<file path="src/rtl/mdu_iter.sv">
// Iterative RV32M/RV64M multiply/divide: MUL_BITS multiplier bits or 1 quotient bit per cycle.
// valid/ready accept only when idle; one-cycle valid_o pulse, no output backpressure; flush_i kills the op.
module mdu_iter #(
  parameter int XLEN     = 32,
  parameter int MUL_BITS = 4
) (
  input  logic            clk_i,
  input  logic            rst_i,
  input  logic            flush_i,
  input  logic            valid_i,
  output logic            ready_o,
  input  logic [2:0]      op_i,
  input  logic [XLEN-1:0] a_i,
  input  logic [XLEN-1:0] b_i,
  output logic            valid_o,
  output logic [XLEN-1:0] result_o,
  output logic            busy_o
);
  localparam int MUL_CYC = XLEN / MUL_BITS;
  localparam int CW      = $clog2(XLEN) + 1;
  localparam logic [XLEN-1:0] MOST_NEG = {1'b1, {(XLEN-1){1'b0}}};

  typedef enum logic [1:0] {IDLE, MUL, DIV, DONE} state_t;

  state_t            state_q;
  logic [1:0]        op_q;
  logic              neg_q, neg_rem_q;
  logic [2*XLEN-1:0] mcand_q, acc_q, acc_nxt, prod;
  logic [XLEN-1:0]   mplier_q, divisor_q, rem_q, quo_q;
  logic [XLEN-1:0]   rem_nxt, quo_nxt, quo_fix, rem_fix;
  logic [XLEN:0]     trial, diff;
  logic [CW-1:0]     cnt_q;
  logic [XLEN-1:0]   stage_q, result_q;

  logic            is_div, a_sgn, b_sgn, a_neg, b_neg, accept, fast;
  logic [XLEN-1:0] a_mag, b_mag, fast_res;

  always_comb begin
    is_div   = op_i[2];
    a_sgn    = is_div ? !op_i[0] : (op_i[1:0] != 2'b11);
    b_sgn    = is_div ? !op_i[0] : !op_i[1];
    a_neg    = a_sgn & a_i[XLEN-1];
    b_neg    = b_sgn & b_i[XLEN-1];
    a_mag    = a_neg ? -a_i : a_i;
    b_mag    = b_neg ? -b_i : b_i;
    fast     = 1'b0;
    fast_res = '1;
    if (b_i == '0) begin
      fast     = 1'b1;
      fast_res = op_i[1] ? a_i : '1;
    end else if (!op_i[0] && a_i == MOST_NEG && b_i == '1) begin
      fast     = 1'b1;
      fast_res = op_i[1] ? '0 : a_i;
    end
    accept = valid_i && (state_q == IDLE) && !flush_i;
  end

  always_comb begin
    acc_nxt = acc_q + mcand_q * {{(2*XLEN-MUL_BITS){1'b0}}, mplier_q[MUL_BITS-1:0]};
    prod    = neg_q ? -acc_nxt : acc_nxt;
    // Restoring step: a borrow out of the trial subtract means keep the shifted remainder.
    trial   = {rem_q, quo_q[XLEN-1]};
    diff    = trial - {1'b0, divisor_q};
    rem_nxt = diff[XLEN] ? trial[XLEN-1:0] : diff[XLEN-1:0];
    quo_nxt = {quo_q[XLEN-2:0], !diff[XLEN]};
    quo_fix = neg_q ? -quo_nxt : quo_nxt;
    rem_fix = neg_rem_q ? -rem_nxt : rem_nxt;
  end

  assign ready_o  = (state_q == IDLE);
  assign busy_o   = !ready_o;
  assign valid_o  = (state_q == DONE) && !flush_i && !rst_i;
  assign result_o = valid_o ? stage_q : result_q;

  always_ff @(posedge clk_i) begin
    if (rst_i) begin
      state_q   <= IDLE;
      op_q      <= '0;
      neg_q     <= 1'b0;
      neg_rem_q <= 1'b0;
      mcand_q   <= '0;
      acc_q     <= '0;
      mplier_q  <= '0;
      divisor_q <= '0;
      rem_q     <= '0;
      quo_q     <= '0;
      cnt_q     <= '0;
      stage_q   <= '0;
      result_q  <= '0;
    end else if (flush_i && state_q != IDLE) begin
      state_q <= IDLE;
    end else begin
      case (state_q)
        IDLE: if (accept) begin
          op_q      <= op_i[1:0];
          neg_q     <= a_neg ^ b_neg;
          neg_rem_q <= a_neg;
          acc_q     <= '0;
          mcand_q   <= {{XLEN{1'b0}}, a_mag};
          mplier_q  <= b_mag;
          divisor_q <= b_mag;
          rem_q     <= '0;
          quo_q     <= a_mag;
          if (!is_div) begin
            state_q <= MUL;
            cnt_q   <= CW'(MUL_CYC - 1);
          end else if (fast) begin
            state_q <= DONE;
            stage_q <= fast_res;
          end else begin
            state_q <= DIV;
            cnt_q   <= CW'(XLEN - 1);
          end
        end
        MUL: begin
          acc_q    <= acc_nxt;
          mcand_q  <= mcand_q << MUL_BITS;
          mplier_q <= mplier_q >> MUL_BITS;
          cnt_q    <= cnt_q - CW'(1);
          if (cnt_q == '0) begin
            state_q <= DONE;
            stage_q <= (op_q == 2'b00) ? prod[XLEN-1:0] : prod[2*XLEN-1:XLEN];
          end
        end
        DIV: begin
          rem_q <= rem_nxt;
          quo_q <= quo_nxt;
          cnt_q <= cnt_q - CW'(1);
          if (cnt_q == '0) begin
            state_q <= DONE;
            stage_q <= op_q[1] ? rem_fix : quo_fix;
          end
        end
        DONE: begin
          result_q <= stage_q;
          state_q  <= IDLE;
        end
        default: state_q <= IDLE;
      endcase
    end
  end
endmodule
</file>
<file path="config.mk">
export PLATFORM = asap7
export DESIGN_NAME = mdu_iter
export DESIGN_NICKNAME = d
export VERILOG_FILES = /design/src/rtl/mdu_iter.sv
export SDC_FILE = /design/constraint.sdc
export NUM_CORES = 2
export LEC_CHECK = 0
export BUFFER_PORTS_ARGS = -buffer_cell BUFx2_ASAP7_75t_R
export CAP_MARGIN = 20
export CORE_MARGIN = 2.5
export CORE_UTILIZATION = 30
export CORNER = TC
export CTS_CLUSTER_DIAMETER = 50
export DETAILED_ROUTE_END_ITERATION = 8
export PLACE_DENSITY = 0.56
export SLEW_MARGIN = 5
export SYNTH_ARGS = -nofsm -noshare
export SYNTH_HDL_FRONTEND = slang
export SYNTH_SLANG_ARGS = --single-unit
</file>
<file path="constraint.sdc">
# times in ps, capacitances in fF
create_clock -name clk_i -period 960 [get_ports clk_i]
set_input_delay 192 -clock clk_i [delete_from_list [all_inputs] [get_ports clk_i]]
set_output_delay 192 -clock clk_i [all_outputs]
set_load 2 [all_outputs]
</file>
==> impl_results.md <==
- Area growth from synthesis to layout: 5.64%
- Reg2Reg Depth: 22
- CTS Buf Count: 22
- Multi-input gate area: 399 um^2
- Clock Tree Buf Depth: 3
- Pre-CTS setup slack: -20.5 ps
- Initial DRC Count: 942
- Main flop type after synthesis: DFFHQNx1
- Relative slew slack: -0.0149
- Startpoint types: register
- Main combinational cell family by area after synthesis: simple AND/OR/NAND/NOR gates
- First-pass GRT wire length: 23500 um
- TNS Setup: 0 ps
- Unique masters post-synth: 46
- Failing checks: slew limit
- DRC errors left: 0
- Final setup viols: 0
- Post-DP HPWL: 13000 um
- Cell Area, Synth: 538 um^2
- WHS Endpoint: result_q[19]$_SDFFE_PP0P_
- Vias in the first global route: 36400
- Clk sinks: 332
- Hold Crit Class: reg -> reg
- Most frequent cell after synthesis: INVx1
- Via count: around 43000
- Critical R2R Launch: mplier_q[1]$_SDFFE_PP0P_
- DRT antenna net count: 0
- Antenna cells: 0
- Final Instance Area: 569 um^2
- Final worst path period need: 949 ps
- Share of layout cells above drive strength 1: 0.385
- Compound-Gate Fraction of Synth Area: 0.273
- Final period utilization: 0.988
- # nets final: 4816
- Port Buffer Count: approximately 110
- WP data arrival: 1042 ps
- P_leak: 589 nW
- Die Area: 0.00224 mm^2
- Uppermost layer routed: M5
- Area leader, netlist: DFFHQNx1
- # IOs: ~110
- R2R setup slack: between 10 and 15 ps
- Pwr dens: 2170 mW/mm^2
- Outcome: finished with violations
- Fin. Hold Viols: 0
- Sequential cell area: ~97 um^2
- Largest net degree at the start of global routing: 110
- Initial Util: 0.302
- Wire per inst: 3.34 um
- Ys Warns: 1
- GRT Residual Overflow: 0
- Max VDD drop: 2080 uV
- Synth top area cells: DFFHQNx1, XNOR2x2, FAx1, NOR2x1, AND2x2
- R2R Path End: stage_q[26]$_SDFFE_PP0P_
- Simple-gate share of the synthesized area: 0.274
- Number of synthesized register bits: 332
- Area after DPL: 549 um^2
- Placed Cells incl. Taps: 4835
- Overall Global Routing Usage: 0.0840
- Fill cell total of the finished layout: around 8300
- Worst-path maximum fanout: 20
- RSZ-0062 raised after global routing: yes
- Share of the synthesized area in the top cell type: 0.180
- Die width: 47.4 um
- Row count: 156
- Core area: between 0.0015 and 0.002 mm^2
- XOR/XNOR Fraction of Synth Area: 0.108
- Synth top cells by count: INVx1, NOR2x1, DFFHQNx1, AND2x2, BUFx2
- Gpl congestion: 0.616
- Routed Wire Length: 16600 um
- Max-Cap Viols: 0
- Avg Cell Area, Syn: about 0.12 um^2
- Final WS setup: 11.1 ps
- H-tree depth: 1
- Setup Skew: 11.6 ps
- Worst EP required: between 1000 and 1500 ps
- Ys async rst share: 0
- Slew Limit Fails: 11
- CTS Root Cell: BUFx8
- Clk slew on worst S/H paths: 18 ps
- 1st-pass router iterations: 4
- CTS tree: done
- Worst hold stages: 1
- Worst setup path category: reg -> reg
- Worst-Margin Slew: 325 ps
- Chip Height: 47.4 um
- HP Start: result_q[19]$_SDFFE_PP0P_
- Synthesized instance count: 4495
- Wire length on M3: about 8300 um
- Worst-Skew Late Latency: 106 ps
- M2 wire length: 6230 um
- Sequential fraction of the synthesis area: 0.180
- Fmax: roughly 1100 MHz
- Final Non-Filler Cells: 4969
- CTS Hold Buffers Added: 0
- Syn_nets: 4749
- Drt via density: 8.60
- CP endpoint kind: register
- Adder-cell area share of the yosys netlist: 0.0855
- Routed wl M4: 1660 um
## power by group
group	internal [mW]	switching [mW]	total, mW	leakage, nW
sequential	0.430	0.0255	0.455	73.7
combinational	0.191	0.212	0.404	501
clock	0.197	0.175	0.372	14.7
total	0.818	0.413	1.23	589
## critical path, cell delays in order (launching register included)
cell and delay, ps:
DFFHQNx3 84, BUFx12f 30, BUFx6f 31, BUFx6f 41, NOR2x1 16, FAx1 40
INVx1 20, FAx1 45, INVx1 18, FAx1 91, XOR2x2 69, AND4x1 47
AOI22x1 22, OA211x2 43, OA211x2 40, AO211x2 27, OR4x1 45, OR5x1 54
NAND2x1 14, AND3x1 31, XNOR2x2 37, AO21x1 21, OA211x2 31
## final cells by class
cell class / count / share of cell area
multi-input combinational: 3411 / 0.701
clock inverter: 8 / 0.00185
tap: 391 / 0.0201
timing repair buffer: 365 / 0.0576
clock buffer: 32 / 0.0154
sequential: 332 / 0.170
inverter: 430 / 0.0332
## cells by family (layout without fill, tap and decap cells)
kind of cell               after synthesis  in the layout
DFF                                    332            332
and+or+nand+nor                       1609           1609
AOI/OAI and AO/OA                     1190           1190
xor gates and xnor gates               363            363
adders and majority gates              249            249
buffers and inverters                  752            835
## state kept, by name, summed over array words and instances (netlist names), 2 cells and up
signal and cells:
mplier_q 32, acc_q 64, quo_q 32, state_q 2, rem_q 32, divisor_q 32
stage_q 32, op_q 2, cnt_q 6, mcand_q 64, result_q 32
## through the flow
stage | util | power (mW) | hold slack (ps)
finish | 0.319 | 1.23 | 51.6
global route | 0.319 | 1.26 | 52.9
CTS | 0.315 | 1.23 | 52.2
detailed placement | 0.308 | 0.864 | 52.0
global placement | 0.308 | 0.863 | 51.8
floorplan | - | 0.793 | 50.8
## per-layer routing
metal  vias to the layer above  track usage
M7                           -            0
M1                       15300            -
M4                         216       0.0214
M6                           0            0
M5                           0       0.0136
M3                        2583        0.176
M2                       24700        0.193
## cells in the final DEF, fill, tap and decap left out, drive strengths merged, types with 26 or more instances in the layout
master,n
AND5,39
OA211,103
INV,437
XOR2,109
AOI211,36
OR3,120
AO32,57
OR5,30
AO221,79
AOI21,90
OR4,50
FA,183
OAI21,66
DFFHQN,332
AND4,84
AOI22,27
OAI22,106
OA31,26
OA22,43
BUF,397
AND2,317
OR2,116
XNOR2,254
AO21,213
NOR2,425
NAND2,207
MAJ,66
AND3,185
OA21,266
## how the worst max path moves through the flow
stage / startpoint / end / slack [ps] / cells past startpoint
final: mplier_q[1]$_SDFFE_PP0P_ / stage_q[26]$_SDFFE_PP0P_ / 11 / 22
after global routing: mplier_q[1]$_SDFFE_PP0P_ / stage_q[26]$_SDFFE_PP0P_ / -4 / 22
after CTS: mplier_q[1]$_SDFFE_PP0P_ / stage_q[4]$_SDFFE_PP0P_ / 2 / 22
after detailed placement: mplier_q[3]$_SDFFE_PP0P_ / stage_q[28]$_SDFFE_PP0P_ / -21 / 22
after global placement: mplier_q[3]$_SDFFE_PP0P_ / stage_q[28]$_SDFFE_PP0P_ / -16 / 22
after floorplan: mplier_q[1]$_SDFFE_PP0P_ / stage_q[28]$_SDFFE_PP0P_ / 18 / 22
## what timing repair did
item	in CTS	in global routing
hold endpoints to repair	0	0
gates resized for setup	0	9
setup endpoints to repair	27	30
pin swaps	8	40
setup buffers	14	78
Power figures use the tool's default switching activity.
